File: config.mk
export PLATFORM = ihp-sg13g2
export DESIGN_NAME = frame_stack_ctrl_flat
export DESIGN_NICKNAME = d
export VERILOG_FILES = /design/src/rtl/frame_stack_ctrl_pkg.sv /design/src/rtl/frame_stack_ctrl_if.sv /design/src/rtl/frame_stack_ctrl_shifter.sv /design/src/rtl/frame_stack_ctrl.sv /design/src/flat_wrapper.sv
export SDC_FILE = /design/constraint.sdc
export NUM_CORES = 1
export LEC_CHECK = 0
export BUFFER_PORTS_ARGS = -buffer_cell sg13g2_buf_1
export CORE_ASPECT_RATIO = 1.5
export CORE_MARGIN = 22
export CORE_UTILIZATION = 56
export DETAILED_ROUTE_END_ITERATION = 16
export GPL_TIMING_DRIVEN = 0
export PLACE_DENSITY = 0.83
export REMOVE_ABC_BUFFERS = 1
export SLEW_MARGIN = 20
export SYNTH_ARGS = -nofsm -noshare
export SYNTH_HDL_FRONTEND = slang
export SYNTH_SLANG_ARGS = --single-unit
File: constraint.sdc
create_clock -name clk -period 1.5 [get_ports clk]
set_input_delay 0.225 -clock clk [delete_from_list [all_inputs] [get_ports clk]]
set_output_delay 0.225 -clock clk [all_outputs]
set_load 0.005 [all_outputs]
File: src/rtl/frame_stack_ctrl_pkg.sv
// Shared widths, FSM encodings and address helper for the call-frame save/restore sequencer.
package frame_stack_ctrl_pkg;

  localparam int WORD_W      = 16;
  localparam int FRAME_WORDS = 16;
  localparam int FRAME_W     = WORD_W * FRAME_WORDS;
  localparam int ADDR_W      = 16;

  typedef enum logic [2:0] {
    ST_IDLE    = 3'd0,
    ST_SAVE    = 3'd1,
    ST_SDONE   = 3'd2,
    ST_LOAD    = 3'd3,
    ST_LWAIT   = 3'd4,
    ST_RESTORE = 3'd5
  } state_t;

  typedef enum logic [1:0] {
    SH_HOLD  = 2'd0,
    SH_LOAD  = 2'd1,
    SH_SHIFT = 2'd2
  } shift_op_t;

  // Word address of word `word` in frame `frame`; wraps modulo 2^16 by design.
  function automatic logic [ADDR_W-1:0] frame_addr(input logic [ADDR_W-1:0] base,
                                                   input logic [ADDR_W-1:0] frame,
                                                   input logic [3:0]        word);
    return base + (frame << 4) + {12'b0, word};
  endfunction

endpackage

File: src/rtl/frame_stack_ctrl_if.sv
// Data-memory port of the frame stack: one word per cycle, reads return one cycle later.
interface frame_stack_ctrl_if;
  import frame_stack_ctrl_pkg::*;

  logic [ADDR_W-1:0] memAddr;
  logic [WORD_W-1:0] memWdata;
  logic              memWe;
  logic              memRe;
  logic [WORD_W-1:0] memRdata;

  modport master (
    output memAddr, memWdata, memWe, memRe,
    input  memRdata
  );

  modport slave (
    input  memAddr, memWdata, memWe, memRe,
    output memRdata
  );

endinterface

File: src/rtl/frame_stack_ctrl_shifter.sv
// 256-bit frame shadow register: parallel load, or shift right one word inserting at the top.
module frame_shifter
  import frame_stack_ctrl_pkg::*;
(
  input  logic               clk,
  input  logic               reset,
  input  shift_op_t          op_i,
  input  logic [FRAME_W-1:0] load_i,
  input  logic [WORD_W-1:0]  ins_i,
  output logic [FRAME_W-1:0] q_o,
  output logic [FRAME_W-1:0] nxt_o
);

  logic [FRAME_W-1:0] shadow_q;
  logic [FRAME_W-1:0] shadow_d;

  always_comb begin
    shadow_d = shadow_q;
    case (op_i)
      SH_LOAD:  shadow_d = load_i;
      SH_SHIFT: shadow_d = {ins_i, shadow_q[FRAME_W-1:WORD_W]};
      default:  shadow_d = shadow_q;
    endcase
  end

  always_ff @(posedge clk) begin
    if (reset) begin
      shadow_q <= '0;
    end else begin
      shadow_q <= shadow_d;
    end
  end

  assign q_o   = shadow_q;
  assign nxt_o = shadow_d;

endmodule

File: src/rtl/frame_stack_ctrl.sv
// Call-frame sequencer: spills regs 0-15 to a memory frame stack on CALL, reloads them on RETURN.
// state    | meaning
// IDLE     | waiting for callReq/retReq
// SAVE     | writing 16 shadow words to the top free frame
// SDONE    | save finished, push depth
// LOAD     | issuing 16 reads of the top frame
// LWAIT    | capturing the last read word
// RESTORE  | present rebuilt frame to regfile, pop depth
module frame_stack_ctrl
  import frame_stack_ctrl_pkg::*;
#(
  parameter int               DEPTH      = 8,
  parameter logic [ADDR_W-1:0] STACK_BASE = 16'hF000,
  localparam int              DEPTH_W    = $clog2(DEPTH + 1)
) (
  input  logic                clk,
  input  logic                reset,
  input  logic                callReq_i,
  input  logic                retReq_i,
  input  logic [FRAME_W-1:0]  fcOut_i,
  output logic [FRAME_W-1:0]  fcIn_o,
  output logic                restore_o,
  frame_stack_ctrl_if.master  mem,
  output logic                busy_o,
  output logic                done_o,
  output logic                overflow_o,
  output logic                underflow_o,
  output logic [DEPTH_W-1:0]  depth_o
);

  state_t             state_q, state_d;
  logic [3:0]         cnt_q, cnt_d;
  logic [DEPTH_W-1:0] depth_q, depth_d;
  logic               re_q;
  logic               ovf_q, ovf_d;
  logic               unf_q, unf_d;
  logic [FRAME_W-1:0] fcIn_q, fcIn_d;

  shift_op_t          sh_op;
  logic [FRAME_W-1:0] sh_q;
  logic [FRAME_W-1:0] sh_nxt;

  logic               we_c, re_c, done_c, restore_c;
  logic [ADDR_W-1:0]  addr_c;
  logic [WORD_W-1:0]  wdata_c;
  logic               full, empty;

  assign full  = (depth_q == DEPTH_W'(DEPTH));
  assign empty = (depth_q == '0);

  frame_shifter u_shifter (
    .clk    (clk),
    .reset  (reset),
    .op_i   (sh_op),
    .load_i (fcOut_i),
    .ins_i  (mem.memRdata),
    .q_o    (sh_q),
    .nxt_o  (sh_nxt)
  );

  always_comb begin
    state_d   = state_q;
    cnt_d     = cnt_q;
    depth_d   = depth_q;
    ovf_d     = 1'b0;
    unf_d     = 1'b0;
    fcIn_d    = fcIn_q;
    // Read data arrives the cycle after each strobe, so capture follows re_q.
    sh_op     = re_q ? SH_SHIFT : SH_HOLD;
    we_c      = 1'b0;
    re_c      = 1'b0;
    addr_c    = '0;
    wdata_c   = '0;
    done_c    = 1'b0;
    restore_c = 1'b0;

    case (state_q)
      ST_IDLE: begin
        if (callReq_i) begin
          if (!full) begin
            state_d = ST_SAVE;
            cnt_d   = '0;
            sh_op   = SH_LOAD;
          end else begin
            ovf_d = 1'b1;
          end
        end else if (retReq_i) begin
          if (!empty) begin
            state_d = ST_LOAD;
            cnt_d   = '0;
          end else begin
            unf_d = 1'b1;
          end
        end
      end
      ST_SAVE: begin
        we_c    = 1'b1;
        addr_c  = frame_addr(STACK_BASE, ADDR_W'(depth_q), cnt_q);
        wdata_c = sh_q[WORD_W-1:0];
        sh_op   = SH_SHIFT;
        cnt_d   = cnt_q + 4'd1;
        if (cnt_q == 4'd15) state_d = ST_SDONE;
      end
      ST_SDONE: begin
        done_c  = 1'b1;
        depth_d = depth_q + DEPTH_W'(1);
        state_d = ST_IDLE;
      end
      ST_LOAD: begin
        re_c   = 1'b1;
        addr_c = frame_addr(STACK_BASE, ADDR_W'(depth_q) - 16'd1, cnt_q);
        cnt_d  = cnt_q + 4'd1;
        if (cnt_q == 4'd15) state_d = ST_LWAIT;
      end
      ST_LWAIT: begin
        fcIn_d  = sh_nxt;
        state_d = ST_RESTORE;
      end
      ST_RESTORE: begin
        restore_c = 1'b1;
        done_c    = 1'b1;
        depth_d   = depth_q - DEPTH_W'(1);
        state_d   = ST_IDLE;
      end
      default: state_d = ST_IDLE;
    endcase
  end

  always_ff @(posedge clk) begin
    if (reset) begin
      state_q <= ST_IDLE;
      cnt_q   <= '0;
      depth_q <= '0;
      re_q    <= 1'b0;
      ovf_q   <= 1'b0;
      unf_q   <= 1'b0;
      fcIn_q  <= '0;
    end else begin
      state_q <= state_d;
      cnt_q   <= cnt_d;
      depth_q <= depth_d;
      re_q    <= re_c;
      ovf_q   <= ovf_d;
      unf_q   <= unf_d;
      fcIn_q  <= fcIn_d;
    end
  end

  assign mem.memAddr  = addr_c;
  assign mem.memWdata = wdata_c;
  assign mem.memWe    = we_c;
  assign mem.memRe    = re_c;

  assign fcIn_o      = fcIn_q;
  assign restore_o   = restore_c;
  assign busy_o      = (state_q != ST_IDLE);
  assign done_o      = done_c;
  assign overflow_o  = ovf_q;
  assign underflow_o = unf_q;
  assign depth_o     = depth_q;

endmodule

File: src/flat_wrapper.sv
// flat-port wrapper written by rule: the top's interface ports become plain ports
module frame_stack_ctrl_flat import frame_stack_ctrl_pkg::*;
#(
  parameter int               DEPTH      = 8,
  parameter logic [ADDR_W-1:0] STACK_BASE = 16'hF000,
  localparam int              DEPTH_W    = $clog2(DEPTH + 1)
)
  (clk, reset, callReq_i, retReq_i, fcOut_i, fcIn_o, restore_o, busy_o, done_o, overflow_o, underflow_o, depth_o, mem_memAddr, mem_memWdata, mem_memWe, mem_memRe, mem_memRdata);
  frame_stack_ctrl_if mem_i ();
  input  logic clk;
  input  logic reset;
  input  logic callReq_i;
  input  logic retReq_i;
  input  logic [FRAME_W-1:0] fcOut_i;
  output logic [FRAME_W-1:0] fcIn_o;
  output logic restore_o;
  output logic busy_o;
  output logic done_o;
  output logic overflow_o;
  output logic underflow_o;
  output logic [DEPTH_W-1:0] depth_o;
  output wire logic [$bits(mem_i.memAddr)-1:0] mem_memAddr;
  output wire logic [$bits(mem_i.memWdata)-1:0] mem_memWdata;
  output wire logic [$bits(mem_i.memWe)-1:0] mem_memWe;
  output wire logic [$bits(mem_i.memRe)-1:0] mem_memRe;
  input wire logic [$bits(mem_i.memRdata)-1:0] mem_memRdata;
  assign mem_memAddr = mem_i.memAddr;
  assign mem_memWdata = mem_i.memWdata;
  assign mem_memWe = mem_i.memWe;
  assign mem_memRe = mem_i.memRe;
  assign mem_i.memRdata = mem_memRdata;
  frame_stack_ctrl #(.DEPTH(DEPTH), .STACK_BASE(STACK_BASE)) u_core (.clk(clk), .reset(reset), .callReq_i(callReq_i), .retReq_i(retReq_i), .fcOut_i(fcOut_i), .fcIn_o(fcIn_o), .restore_o(restore_o), .mem(mem_i), .busy_o(busy_o), .done_o(done_o), .overflow_o(overflow_o), .underflow_o(underflow_o), .depth_o(depth_o));
endmodule
### Word level (Yosys, flattened, before mapping)

Index checks and enable logic that the tools add are counted.

| cells by class | value |
|---|---|
| $add $sub $neg | 8 |
| eq/ne operators | 14 |
| muxes and demuxes | 26 |
| bitwise gates (word level) | 3 |
| reduce and logical (&&, ||, !) cells | 11 |

Operator list:

| kind | count |
|---|---|
| 256-bit case mux with 2 select lines | 1 |
| 16-bit by 4-bit adder with 16-bit output | 2 |
| 16-bit case mux with 2 select lines | 1 |
| 3-bit two-way mux | 6 |
| 16-bit adder (first input constant) | 1 |
| 16-bit two-way mux | 1 |
| 4-bit two-way mux | 4 |
| 4-bit case mux with 2 select lines | 2 |
| 13-bit by 9-bit adder with 14-bit output (first input constant) | 1 |
| 3-bit case mux with 4 select lines | 1 |
| 3-bit != test (second input constant) | 3 |
| 4-bit by 1-bit adder with 4-bit output (second input constant) | 2 |
| 4-bit == test (second input constant) | 2 |
| 3-bit by 2-bit == test with 1-bit output (second input constant) | 2 |
| 3-bit == test (second input constant) | 2 |
| 1-bit two-way mux | 6 |
| 2-bit two-way mux | 3 |
| 5-bit AND reduction | 1 |
| 4-bit by 1-bit subtractor with 5-bit output (second input constant) | 1 |
| 4-bit zero test | 1 |
| 2-bit by 1-bit != test with 1-bit output (second input constant) | 2 |
| 2-bit case mux with 2 select lines | 1 |
| 4-bit AND reduction | 1 |
| 2-bit nonzero test | 2 |
| 10 further kinds | 13 |

| storage, ports and cells | value |
|---|---|
| register bits | 526 |
| input bits | 276 |
| output and inout port bits | 299 |
| logic and storage cells | 70 |

### Longest topological paths before layout

Gate-level depths: netlist of run 1.

| logic depth | value |
|---|---|
| depth after elaboration | 6 |
| depth in mapped cells | 11 |
| depth with buffers taken out | 6 |

### By module

Synthesis of run 1 repeated with hierarchy kept, for this count alone.

| second synthesis, totals | value |
|---|---|
| cells, all modules | 2,659 |
| area, all modules | 53,835.0 um2 |

By module, submodules not included:

| module | times used | cells each | area an instance (um2) | sequential area each (um2) |
|---|---|---|---|---|
| frame_shifter | 1 | 1,398 | 31,842.7 | 12,541.1 |
| frame_stack_ctrl | 1 | 1,261 | 21,992.3 | 13,227.0 |

### Worst setup path after synthesis of run 1

No wires, ideal clock.

| timing path | value |
|---|---|
| path kind | flip-flop to flip-flop |
| start point | register u_core.state_q[2] |
| end point | register u_core.fcIn_q[165], in the netlist u_core.fcIn_o[165] |
| setup time | 0.118 ns |
| arrival | 1.091 ns |
| required time | 1.382 ns |
| slack | 0.291 ns |
| stages on the path, launching flop included | 12 |
| buffers on the path | 5 |
| clock period less this slack | 1.209 ns |
| path through | dfrbpq_1 -> buf_8 -> nand2b_2 -> buf_8 -> inv_8 -> a21oi_2 -> buf_8 -> buf_16 -> buf_16 -> mux2_2 -> a22oi_1 -> inv_1 |

| between the ends | value |
|---|---|
| word-level cells in the longest chain between the ends | 4 |
| elaborated cells on any way between the ends | 7 |
| classes of those cells | eq/ne (4); mux (2); reduce/logical (1) |

RTL lines:

| element | line | source |
|---|---|---|
| start, declared | frame_stack_ctrl.sv:31 | `state_t state_q, state_d;` |
| start signal, assigned | frame_stack_ctrl.sv:139 | `state_q <= state_d;` |
| 3-bit by 1-bit == test with 1-bit output / 3-bit zero test (equally long branches) | frame_stack_ctrl.sv:77 | `case (state_q)` |
| 2-bit case mux with 2 select lines | frame_stack_ctrl.sv:77 |  |
| 2-bit == test / 2-bit by 1-bit == test with 1-bit output (equally long branches) | frame_stack_ctrl_shifter.sv:19 | `case (op_i)` |
| 256-bit case mux with 2 select lines | frame_stack_ctrl_shifter.sv:19 |  |
| end signal, assigned | frame_stack_ctrl.sv:145 | `fcIn_q <= fcIn_d;` |
| end, declared | frame_stack_ctrl.sv:37 | `logic [FRAME_W-1:0] fcIn_q, fcIn_d;` |

Several ways; a longest one is shown, not always the timed one.
A chain may end at the register's enable or synchronous reset.

### Final worst setup path of run 1

| timing path | value |
|---|---|
| start point | register u_core.state_q[2] |
| end point | register u_core.fcIn_q[8], in the netlist u_core.fcIn_o[8] |

Same word-level chain as after synthesis.

==> results.py, run 1 <==
metrics = {
    "synthesis": {
        "synth_area_um2": 46900,
        "synth_compound_area_share_pct": 6.20,
        "netlist_top_cells_area": "dfrbpq_1, mux2_2, nor2_1",
        "synth_comb_area_leader": "simple AND/OR/NAND/NOR gates",
        "ys_seq_elements": 526,
        "synth_mux_area_share_pct": 10.7,
        "synth_area_per_cell_um2": 19.8,
        "syn_inst": 2365,
        "synthXorXnorAreaFrac_pct": 0.309,
        "synth_top_cell_by_area": "dfrbpq_1",
        "yosys.area_share.simple_pct": 16.0,
        "synth.distinct_cells": 32,
        "synth.top_cell.area_share_pct": 54.9,
        "yosysSeqAreaShare_pct": 54.9,
        "ys.warnings.count": 1,
    },
    "power_and_ir_drop": {
        "vdd_drop_max_mv": 11.5,
        "power_leakage_nw": 1960,
        "powerDensity_nw_per_um2": 870,
    },
    "clock_network": {
        "cts_buffers": 83,
        "cts.clk_slew.worst_paths_ns": 0.03,
        "cts.root.buffer_cell": "buf_16",
        "cts_tree": "built",
        "ctsHoldBuffers": 0,
        "htree_num_levels": 4,
        "clock-sinks": 526,
        "clk_latency_ns": 0.33,
        "cts_max_path_buffers": 3,
    },
    "worst_setup_path": {
        "path_cells": "nand2b_2, buf_8, inv_8, a21oi_2, buf_2, buf_8, buf_16, buf_16, buf_16, mux2_1, a22oi_1, inv_1",
        "crit_family": "buffers and inverters",
        "end_kind": "flip-flop",
        "cp.buffers_inverters": 8,
        "critPathArrivalTime_ns": 1.75,
        "cp_data_required_time_ns": 1.70,
        "worstSetupPathType": "reg -> reg",
        "slowest_delay_ns": 0.21,
        "reg2regPathDepth": 12,
        "r2r_slack_ns": -0.05,
        "path_common_cell": "buf_16",
        "crit_slowest_cell": "dfrbpq_2",
        "path_max_fanout": 8,
        "reg2reg_to": "u_core.fcIn_o[8]$_SDFFE_PP0P_",
        "timing.rr.start": "u_core.state_q[2]$_SDFFE_PP0P_",
        "critPathLaunchType": "flip-flop",
    },
    "drt": {
        "drtIter0Drc": 1933,
        "wl_metal2_um": 63400,
        "wl_metal3_um": 54000,
        "viasPerCell": 6.09,
        "wl_metal4_um": 11100,
        "via_count": 22400,
        "drc": 0,
        "drtPass1Iterations": 5,
        "postRouteAntennaNets": 0,
        "routed_wl_um": 129000,
        "wl_per_cell_um": 34.9,
    },
    "timing": {
        "worst_pin_slew_ns": 0.333,
        "min_period_ns": 1.55,
        "hold_slack_ns": 0.0782,
        "setup_viol": 35,
        "fmax_mhz": 643,
        "drv_fanout": 1,
        "setup_ws_ns": -0.0548,
        "rsz0062_at_grt": "yes",
        "final_max_slew_viol_count": 0,
        "timing.final.crit_share_pct": 104,
        "clock_skew_ns": 0.0112,
        "max_slew_margin_pct": 86.7,
        "fin_setup_tns_ns": -0.533,
        "finalHoldViolCount": 0,
    },
    "grt": {
        "grt-ovfl-total": 0,
        "grt_pass1_wl_um": 171000,
        "grt_pass1_vias": 21000,
        "grtUsageTotal_pct": 13.4,
        "antenna_found_initial": 0,
        "grt_max_degree": 17,
    },
    "place": {
        "post-place-ws_ns": -1.47,
        "dp_hpwl_um": 87500,
        "gp_congestion": 0.597,
        "port-buffer-count": 574,
    },
    "finish": {
        "drive_above_1_share_pct": 20.2,
        "synthToLayoutAreaGrowth_pct": 27.6,
        "layout_common_cells": "buf_1, tiehi, dfrbpq_1, nor2_1, inv_1",
        "nFillCells": 3291,
        "fin_nets": 3950,
        "multi_input_area_um2": 15900,
        "n_antenna_cell": 0,
        "final_common_cell": "buf_1",
        "regArea_um2": 25800,
    },
    "floorplan": {
        "io_pins": 575,
        "rows": 93,
        "start_util_pct": 56.5,
        "fp.coreArea_um2": 83000,
        "nWellTaps": 0,
        "die-area_um2": 112000,
        "chipWidth_um": 280,
        "die_y_um": 398,
    },
    "min_path": {
        "holdPathStages": 3,
        "hold_class": "in -> reg",
        "min_to": "u_core.u_shifter.q_o[1]$_SDFF_PP0_",
        "worstHoldStart": "fcOut_i[1]",
    },
    "flow_run": {
        "max_cap_viol_count": 0,
    },
    "outcome": {
        "run_status": "finished with violations",
        "failed_checks": "fanout limit, setup timing",
    },
}
cells by family after synthesis:
family,count (synthesis)
AND/OR/NAND/NOR,841
flip-flops,526
buffers and inverters,462
AO/OA/AOI/OAI,269
multiplexers,256
XOR/XNOR,10
other,1
stage by stage:
step | power [mW] | instances | area, um^2 | utilization [%]
global placement | 28.7 | 3267 | 50800 | 61.2
floorplan | 29.3 | 2693 | 46600 | -
finish | 52.1 | 3687 | 59800 | 72.1
CTS | 49.6 | 3663 | 58300 | 70.3
global route | 53.5 | 3687 | 59800 | 72.1
detailed placement | 34.6 | 3553 | 52800 | 63.7
worst min-delay path, delay by kind of cell:
kind,cells,cell delay [ns]
AND/OR/NAND/NOR,2,0.10
buffers and inverters,1,0.05
area by class of cell:
cell class                      instances  share of cell area, %
Multi-Input combinational cell       1376                   26.6
Inverter                              265                   2.43
Sequential cell                       526                   43.1
Clock inverter                          1                 0.0121
Tie cell                              526                   6.38
Clock buffer                           97                   7.35
Timing Repair Buffer                  896                   14.2
metal layers:
| layer | up-vias | global-route usage [%] | part of all wire, % |
|---|---|---|---|
| Metal3 | 1353 | 20.6 | 42 |
| Metal2 | 10600 | 33.4 | 49 |
| Metal1 | 10400 | - | - |
| Metal4 | 38 | 1.05 | 8.7 |
| Metal5 | - | 0 | 0.19 |
where the power goes:
group / switching, mW / internal (mW) / total [mW]
combinational: 7.14 / 7.55 / 14.7
sequential: 1.03 / 22.4 / 23.5
clock: 4.53 / 9.38 / 13.9
total: 12.7 / 39.4 / 52.1
registers in the layout, summed over array words and instances (netlist names):
| signal | cells |
|---|---|
| u_core.cnt_q | 4 |
| u_core.depth_o | 4 |
| u_core.fcIn_o | 256 |
| u_core.overflow_o | 1 |
| u_core.re_q | 1 |
| u_core.state_q | 3 |
| u_core.u_shifter.q_o | 256 |
| u_core.underflow_o | 1 |
synthesized netlist by cell type, drive strengths merged:
cell    count
tiehi       1
and2       21
nand3b      1
nand2      11
xnor2       7
a22oi     257
a21oi       6
nand4       1
a221oi      1
buf       197
mux2      256
nand2b      7
inv       265
nor4        3
and3        1
nor3      259
o21ai       5
dfrbpq    526
xor2        3
nor2      531
nand3       6
how the worst max path moves through the flow:
stage,from,endpoint,slack (ns),depth (start not counted)
2_1_floorplan,u_core.state_q[1]$_SDFFE_PP0P_,u_core.fcIn_o[172]$_SDFFE_PP0P_,-4.43,4
3_3_place_gp,reset,u_core.fcIn_o[197]$_SDFFE_PP0P_,-17.99,4
3_5_place_dp,reset,u_core.fcIn_o[75]$_SDFFE_PP0P_,-1.47,14
4_1_cts,u_core.state_q[2]$_SDFFE_PP0P_,u_core.fcIn_o[250]$_SDFFE_PP0P_,-0.05,10
5_1_grt,u_core.state_q[2]$_SDFFE_PP0P_,u_core.fcIn_o[70]$_SDFFE_PP0P_,-0.11,12
6_report,u_core.state_q[2]$_SDFFE_PP0P_,u_core.fcIn_o[8]$_SDFFE_PP0P_,-0.05,12
repair_timing:
item	in CTS	in global routing
cloned	0	0
pin swaps	5	36
gates resized for setup	246	224
setup endpoints to repair	540	471
setup buffers	19	27
No activity file was read; power rests on OpenSTA's default activity.
==> run 2, diff against run 1 <==
--- a/config.mk
+++ b/config.mk
@@ -6,12 +6,11 @@
 export NUM_CORES = 1
 export LEC_CHECK = 0
 export BUFFER_PORTS_ARGS = -buffer_cell sg13g2_buf_1
-export CORE_ASPECT_RATIO = 1.5
 export CORE_MARGIN = 22
-export CORE_UTILIZATION = 56
+export CORE_UTILIZATION = 60
 export DETAILED_ROUTE_END_ITERATION = 16
 export GPL_TIMING_DRIVEN = 0
-export PLACE_DENSITY = 0.83
+export PLACE_DENSITY = 0.88
 export REMOVE_ABC_BUFFERS = 1
 export SLEW_MARGIN = 20
 export SYNTH_ARGS = -nofsm -noshare
==> constraint.sdc (replaced) <==
create_clock -name clk -period 1.99 [get_ports clk]
set_input_delay 0.2985 -clock clk [delete_from_list [all_inputs] [get_ports clk]]
set_output_delay 0.2985 -clock clk [all_outputs]
set_load 0.005 [all_outputs]
==> results.py, run 2 (synthesis results as in run 1) <==
metrics = {
    "power_and_ir_drop": {
        "powerDensity_nw_per_um2": 644,
        "vdd_drop_max_mv": 9.09,
        "power_mw": 36.9,
        "p_switching_mw": 8.81,
        "power_frac_clock_pct": 28.3,
        "power_leakage_nw": 1660,
        "p_seq_share_pct": 47.7,
        "p_int_mw": 28.1,
        "p_comb_share_pct": 24.0,
        "sw_frac_of_total_pct": 23.9,
    },
    "timing": {
        "clock_skew_ns": 0.0123,
        "max_slew_margin_pct": 88.5,
        "timing.final.crit_share_pct": 95.6,
        "final_max_slew_viol_count": 0,
        "min_period_ns": 1.90,
        "hold_slack_ns": 0.145,
        "fmax_mhz": 526,
        "drv_fanout": 1,
        "finalHoldViolCount": 0,
        "worst_pin_slew_ns": 0.288,
        "setup_ws_ns": 0.0873,
        "setup_viol": 0,
    },
    "finish": {
        "n_antenna_cell": 0,
        "drive_above_1_share_pct": 14.2,
        "nFillCells": 3099,
        "final_common_cell": "buf_1",
        "layout_common_cells": "buf_1, dfrbpq_1, tiehi, nor2_1, inv_1",
        "fin_nets": 3904,
        "fin_area_um2": 57400,
        "regArea_um2": 25800,
        "multi_input_area_um2": 15600,
        "synthToLayoutAreaGrowth_pct": 22.3,
    },
    "worst_setup_path": {
        "critPathLaunchType": "flip-flop",
        "cp.buffers_inverters": 8,
        "critPathArrivalTime_ns": 2.11,
        "path_max_fanout": 8,
        "r2r_slack_ns": 0.09,
        "timing.rr.start": "u_core.state_q[2]$_SDFFE_PP0P_",
        "reg2reg_to": "u_core.fcIn_o[133]$_SDFFE_PP0P_",
        "slowest_delay_ns": 0.25,
        "path_cells": "nand2b_2, inv_8, buf_1, a21oi_2, buf_8, buf_1, buf_2, buf_4, buf_4, mux2_2, a22oi_1, inv_1",
        "cp_data_required_time_ns": 2.20,
        "end_kind": "flip-flop",
        "crit_slowest_cell": "dfrbpq_1",
        "reg2regPathDepth": 12,
        "crit_family": "buffers and inverters",
        "worstSetupPathType": "reg -> reg",
    },
    "grt": {
        "grt_pass1_vias": 20700,
        "grt_pass1_wl_um": 169000,
        "grt_max_degree": 17,
        "grt-ovfl-total": 0,
        "grtUsageTotal_pct": 14.4,
        "antenna_found_initial": 0,
    },
    "min_path": {
        "min_to": "u_core.underflow_o$_SDFF_PP0_",
        "worstHoldStart": "retReq_i",
        "holdPathStages": 3,
        "hold_class": "in -> reg",
    },
    "drt": {
        "via_count": 21400,
        "wl_metal2_um": 62300,
        "drtPass1Iterations": 5,
        "wl_metal4_um": 9730,
        "viasPerCell": 5.88,
        "wl_per_cell_um": 32.6,
        "routed_wl_um": 119000,
        "wl_metal3_um": 46600,
        "drtIter0Drc": 1621,
        "drc": 0,
        "postRouteAntennaNets": 0,
    },
    "floorplan": {
        "io_pins": 575,
        "die_y_um": 324,
        "fp.coreArea_um2": 77100,
        "nWellTaps": 0,
        "chipWidth_um": 324,
        "start_util_pct": 60.9,
        "rows": 73,
        "die-area_um2": 105000,
    },
    "place": {
        "post-place-ws_ns": -0.720,
        "port-buffer-count": 574,
        "gp_congestion": 0.581,
        "post_dp_cell_area_um2": 52800,
        "dp_hpwl_um": 90400,
    },
    "clock_network": {
        "cts_max_path_buffers": 3,
        "clk_latency_ns": 0.33,
        "cts_tree": "built",
        "cts_buffers": 83,
        "htree_num_levels": 4,
        "ctsHoldBuffers": 0,
        "clock-sinks": 526,
        "cts.root.buffer_cell": "buf_16",
        "cts.clk_slew.worst_paths_ns": 0.03,
    },
    "outcome": {
        "failed_checks": "fanout limit",
        "run_status": "finished with violations",
    },
    "flow_run": {
        "max_cap_viol_count": 0,
    },
}
## run 2: cell count changes in the layout (fill, tap and decap cells not counted), moves of 5 or more
cell,previous run,this run
buf_8,53,1
nor2_1,415,442
buf_16,112,97
nor3_2,101,71
nor2_2,116,89
nor3_1,158,188
dfrbpq_2,5,0
buf_2,99,46
dfrbpq_1,521,526
buf_4,49,11
buf_1,680,792
## run 2: worst register-to-register path, stage delays in order, from the launching register on
cell,delay [ns]
dfrbpq_1,0.25
nand2b_2,0.19
inv_8,0.04
buf_1,0.11
a21oi_2,0.09
buf_8,0.09
buf_1,0.16
buf_2,0.18
buf_4,0.17
buf_4,0.15
mux2_2,0.20
a22oi_1,0.10
inv_1,0.06
## run 2: cell type report
class | count | area share [%]
Sequential cell | 526 | 44.9
Clock buffer | 97 | 7.67
Clock inverter | 1 | 0.0127
Inverter | 265 | 2.54
Multi-Input combinational cell | 1376 | 27.1
Tie cell | 526 | 6.65
Timing Repair Buffer | 850 | 11.1
## run 2: how the worst max path moves through the flow
stage / end / cells past startpoint / startpoint
floorplan: u_core.fcIn_o[172]$_SDFFE_PP0P_ / 4 / u_core.state_q[1]$_SDFFE_PP0P_
global placement: u_core.fcIn_o[173]$_SDFFE_PP0P_ / 4 / reset
detailed placement: u_core.fcIn_o[190]$_SDFFE_PP0P_ / 12 / reset
CTS: u_core.u_shifter.q_o[123]$_SDFF_PP0_ / 11 / u_core.depth_o[0]$_SDFFE_PP0P_
global route: u_core.u_shifter.q_o[189]$_SDFF_PP0_ / 11 / u_core.depth_o[0]$_SDFFE_PP0P_
finish: u_core.fcIn_o[133]$_SDFFE_PP0P_ / 12 / u_core.state_q[2]$_SDFFE_PP0P_
## run 2: through the flow
stage | std cells | TNS [ns] | utilization [%]
6_report | 3641 | 0 | 74.4
4_1_cts | 3637 | 0 | 74.3
3_5_place_dp | 3540 | -127.49 | 68.4
5_1_grt | 3641 | -0.0774 | 74.4
3_3_place_gp | 3267 | -6473.74 | 65.9
2_1_floorplan | 2693 | -1878.39 | -
## run 2: repair_timing
| action | in CTS | in global routing |
|---|---|---|
| pin swaps | 1 | 1 |
| endpoints found under the setup margin | 339 | 286 |
| setup buffers | 1 | 4 |
| gates resized for setup | 39 | 33 |
| cloned | 0 | 0 |
| hold endpoints to repair | 0 | 0 |
## run 2: per-layer routing
layer	part of all wire (%)	global-route usage, %	vias up
Metal1	-	-	10400
Metal2	52	38.4	9966
Metal3	39	19.8	1072
Metal4	8.2	1.45	9
Metal5	0.061	0	-
## run 2: power groups by stage
stage                     clock network, mW  registers, mW  logic, mW
after floorplan                           0           16.6       7.65
after global placement                    0           16.1       7.35
after detailed placement                  0           17.7       8.41
after CTS                              10.5           17.6       8.65
after global routing                   10.8           17.8       9.53
final                                  10.5           17.6       8.85
==> run 3, diff against run 2 <==
--- a/config.mk
+++ b/config.mk
@@ -6,11 +6,13 @@
 export NUM_CORES = 1
 export LEC_CHECK = 0
 export BUFFER_PORTS_ARGS = -buffer_cell sg13g2_buf_1
+export CELL_PAD_IN_SITES_DETAIL_PLACEMENT = 0
+export CELL_PAD_IN_SITES_GLOBAL_PLACEMENT = 1
 export CORE_MARGIN = 22
-export CORE_UTILIZATION = 60
+export CORE_UTILIZATION = 49
 export DETAILED_ROUTE_END_ITERATION = 16
 export GPL_TIMING_DRIVEN = 0
-export PLACE_DENSITY = 0.88
+export PLACE_DENSITY_LB_ADDON = 0.1
 export REMOVE_ABC_BUFFERS = 1
 export SLEW_MARGIN = 20
 export SYNTH_ARGS = -nofsm -noshare
==> results.py, run 3 (synthesis results as in run 1) <==
metrics = {
    "grt": {
        "grtUsageTotal_pct": 12.1,
        "grt-ovfl-total": 0,
        "grt_max_degree": 17,
        "grt_pass1_vias": 21300,
        "antenna_found_initial": 0,
        "grt_pass1_wl_um": 171000,
    },
    "worst_setup_path": {
        "slowest_delay_ns": 0.21,
        "path_cells": "buf_2, buf_4, buf_1, buf_2, nor2_1, buf_2, buf_4, buf_2, buf_2, buf_1, a22oi_1, inv_1",
        "critPathArrivalTime_ns": 2.10,
        "reg2reg_to": "u_core.u_shifter.q_o[52]$_SDFF_PP0_",
        "path_max_fanout": 8,
        "worstSetupPathType": "in -> reg",
        "path_common_cell": "buf_2",
        "end_kind": "flip-flop",
        "reg2regPathDepth": 10,
        "crit_slowest_cell": "buf_1",
        "r2r_slack_ns": 0.14,
        "critPathLaunchType": "input port",
        "cp_data_required_time_ns": 2.21,
        "timing.rr.start": "u_core.depth_o[0]$_SDFFE_PP0P_",
    },
    "floorplan": {
        "io_pins": 575,
        "die_y_um": 353,
        "rows": 81,
        "fp.coreArea_um2": 94600,
        "chipWidth_um": 353,
        "start_util_pct": 49.6,
        "nWellTaps": 0,
        "die-area_um2": 125000,
    },
    "clock_network": {
        "htree_num_levels": 4,
        "clock-sinks": 526,
        "cts.root.buffer_cell": "buf_16",
        "clk_latency_ns": 0.35,
        "cts.clk_slew.worst_paths_ns": 0.02,
        "cts_buffers": 83,
        "cts_tree": "built",
        "ctsHoldBuffers": 0,
        "cts_max_path_buffers": 3,
    },
    "drt": {
        "viasPerCell": 5.42,
        "wl_metal4_um": 1480,
        "wl_metal2_um": 56600,
        "via_count": 19700,
        "routed_wl_um": 118000,
        "drc": 0,
        "drtIter0Drc": 962,
        "postRouteAntennaNets": 0,
        "drtPass1Iterations": 5,
        "wl_per_cell_um": 32.5,
        "wl_metal3_um": 60200,
    },
    "timing": {
        "setup_viol": 0,
        "drv_fanout": 1,
        "finalHoldViolCount": 0,
        "fmax_mhz": 532,
        "final_max_slew_viol_count": 0,
        "setup_ws_ns": 0.111,
        "fin_setup_tns_ns": 0,
        "min_period_ns": 1.88,
        "hold_slack_ns": 0.123,
        "clock_skew_ns": 0.0223,
        "max_slew_margin_pct": 87.9,
        "rsz0062_at_grt": "no",
        "timing.final.crit_share_pct": 94.4,
        "worst_pin_slew_ns": 0.304,
    },
    "place": {
        "gp_congestion": 0.618,
        "port-buffer-count": 574,
        "dp.cells": 3535,
        "post-place-ws_ns": -1.15,
        "dp_hpwl_um": 95400,
    },
    "finish": {
        "drive_above_1_share_pct": 15.3,
        "fin_nets": 3900,
        "n_antenna_cell": 0,
        "layout_common_cells": "buf_1, tiehi, dfrbpq_1, nor2_1, inv_1",
        "layout.cells.non_filler": 3637,
        "final_common_cell": "buf_1",
        "synthToLayoutAreaGrowth_pct": 23.0,
    },
    "min_path": {
        "holdPathStages": 3,
        "min_to": "u_core.underflow_o$_SDFF_PP0_",
        "hold_class": "in -> reg",
        "worstHoldStart": "retReq_i",
    },
    "outcome": {
        "failed_checks": "fanout limit",
        "run_status": "finished with violations",
    },
    "power_and_ir_drop": {
        "power_leakage_nw": 2660,
        "power_mw": 37.1,
        "vdd_drop_max_mv": 11.1,
        "powerDensity_nw_per_um2": 644,
    },
    "flow_run": {
        "max_cap_viol_count": 0,
    },
}
==> run 3: cell types whose count changed in the layout (fill, tap and decap cells not counted), sizes merged <==
cell,change
buf,-4
==> run 3: power by group <==
| part | internal, mW | switching, mW | total, mW |
|---|---|---|---|
| combinational | 4.43 | 4.65 | 9.08 |
| sequential | 16.9 | 0.679 | 17.6 |
| clock | 7.07 | 3.40 | 10.5 |
| total | 28.4 | 8.73 | 37.1 |
==> run 3: area by class of cell <==
type / count / area (um^2)
clock inverter: 1 / 7.26
multi-input combinational: 1376 / 15600
inverter: 265 / 1460
timing repair buffer: 846 / 6670
fill: 4890 / 37000
clock buffer: 97 / 4400
tie: 526 / 3820
sequential: 526 / 25800
==> run 3: metrics by stage <==
| stage | cell area (um^2) | utilization, % |
|---|---|---|
| after floorplan | 46600 | - |
| after detailed placement | 52700 | 55.7 |
| after CTS | 57400 | 60.6 |
| final | 57700 | 60.9 |
| after global routing | 57700 | 60.9 |
| after global placement | 50800 | 53.6 |
==> run 3: what timing repair did <==
action / in CTS / in global routing
setup endpoints to repair: 522 / 375
setup buffers: 3 / 5
gates resized for setup: 103 / 47
endpoints found under the hold margin: 0 / 0
pin swaps: 3 / 1
==> run 3: layer usage <==
| layer | track usage, % | part of all wire, % | vias up |
|---|---|---|---|
| Metal3 | 22.1 | 51 | 275 |
| Metal4 | 0 | 1.3 | 0 |
| Metal5 | 0 | 0 | - |
| Metal1 | - | - | 10300 |
| Metal2 | 26.6 | 48 | 9099 |
==> run 3: how the worst max path moves through the flow <==
stage | slack (ns) | startpoint | to | cells after the start
final | 0.11 | reset | u_core.fcIn_o[96]$_SDFFE_PP0P_ | 12
after global routing | 0.00006 | u_core.state_q[1]$_SDFFE_PP0P_ | u_core.fcIn_o[227]$_SDFFE_PP0P_ | 11
after CTS | 0.002 | reset | u_core.fcIn_o[172]$_SDFFE_PP0P_ | 12
after detailed placement | -1.15 | reset | u_core.fcIn_o[190]$_SDFFE_PP0P_ | 14
after global placement | -19.21 | reset | u_core.fcIn_o[232]$_SDFFE_PP0P_ | 4
after floorplan | -3.94 | u_core.state_q[1]$_SDFFE_PP0P_ | u_core.fcIn_o[172]$_SDFFE_PP0P_ | 4
==> run 3: worst max-delay path, delay by kind of cell <==
kind	cells	cell delay [ns]
and+or+nand+nor	1	0.08
buffers and inverters	10	1.56
AOI/OAI and AO/OA	1	0.12
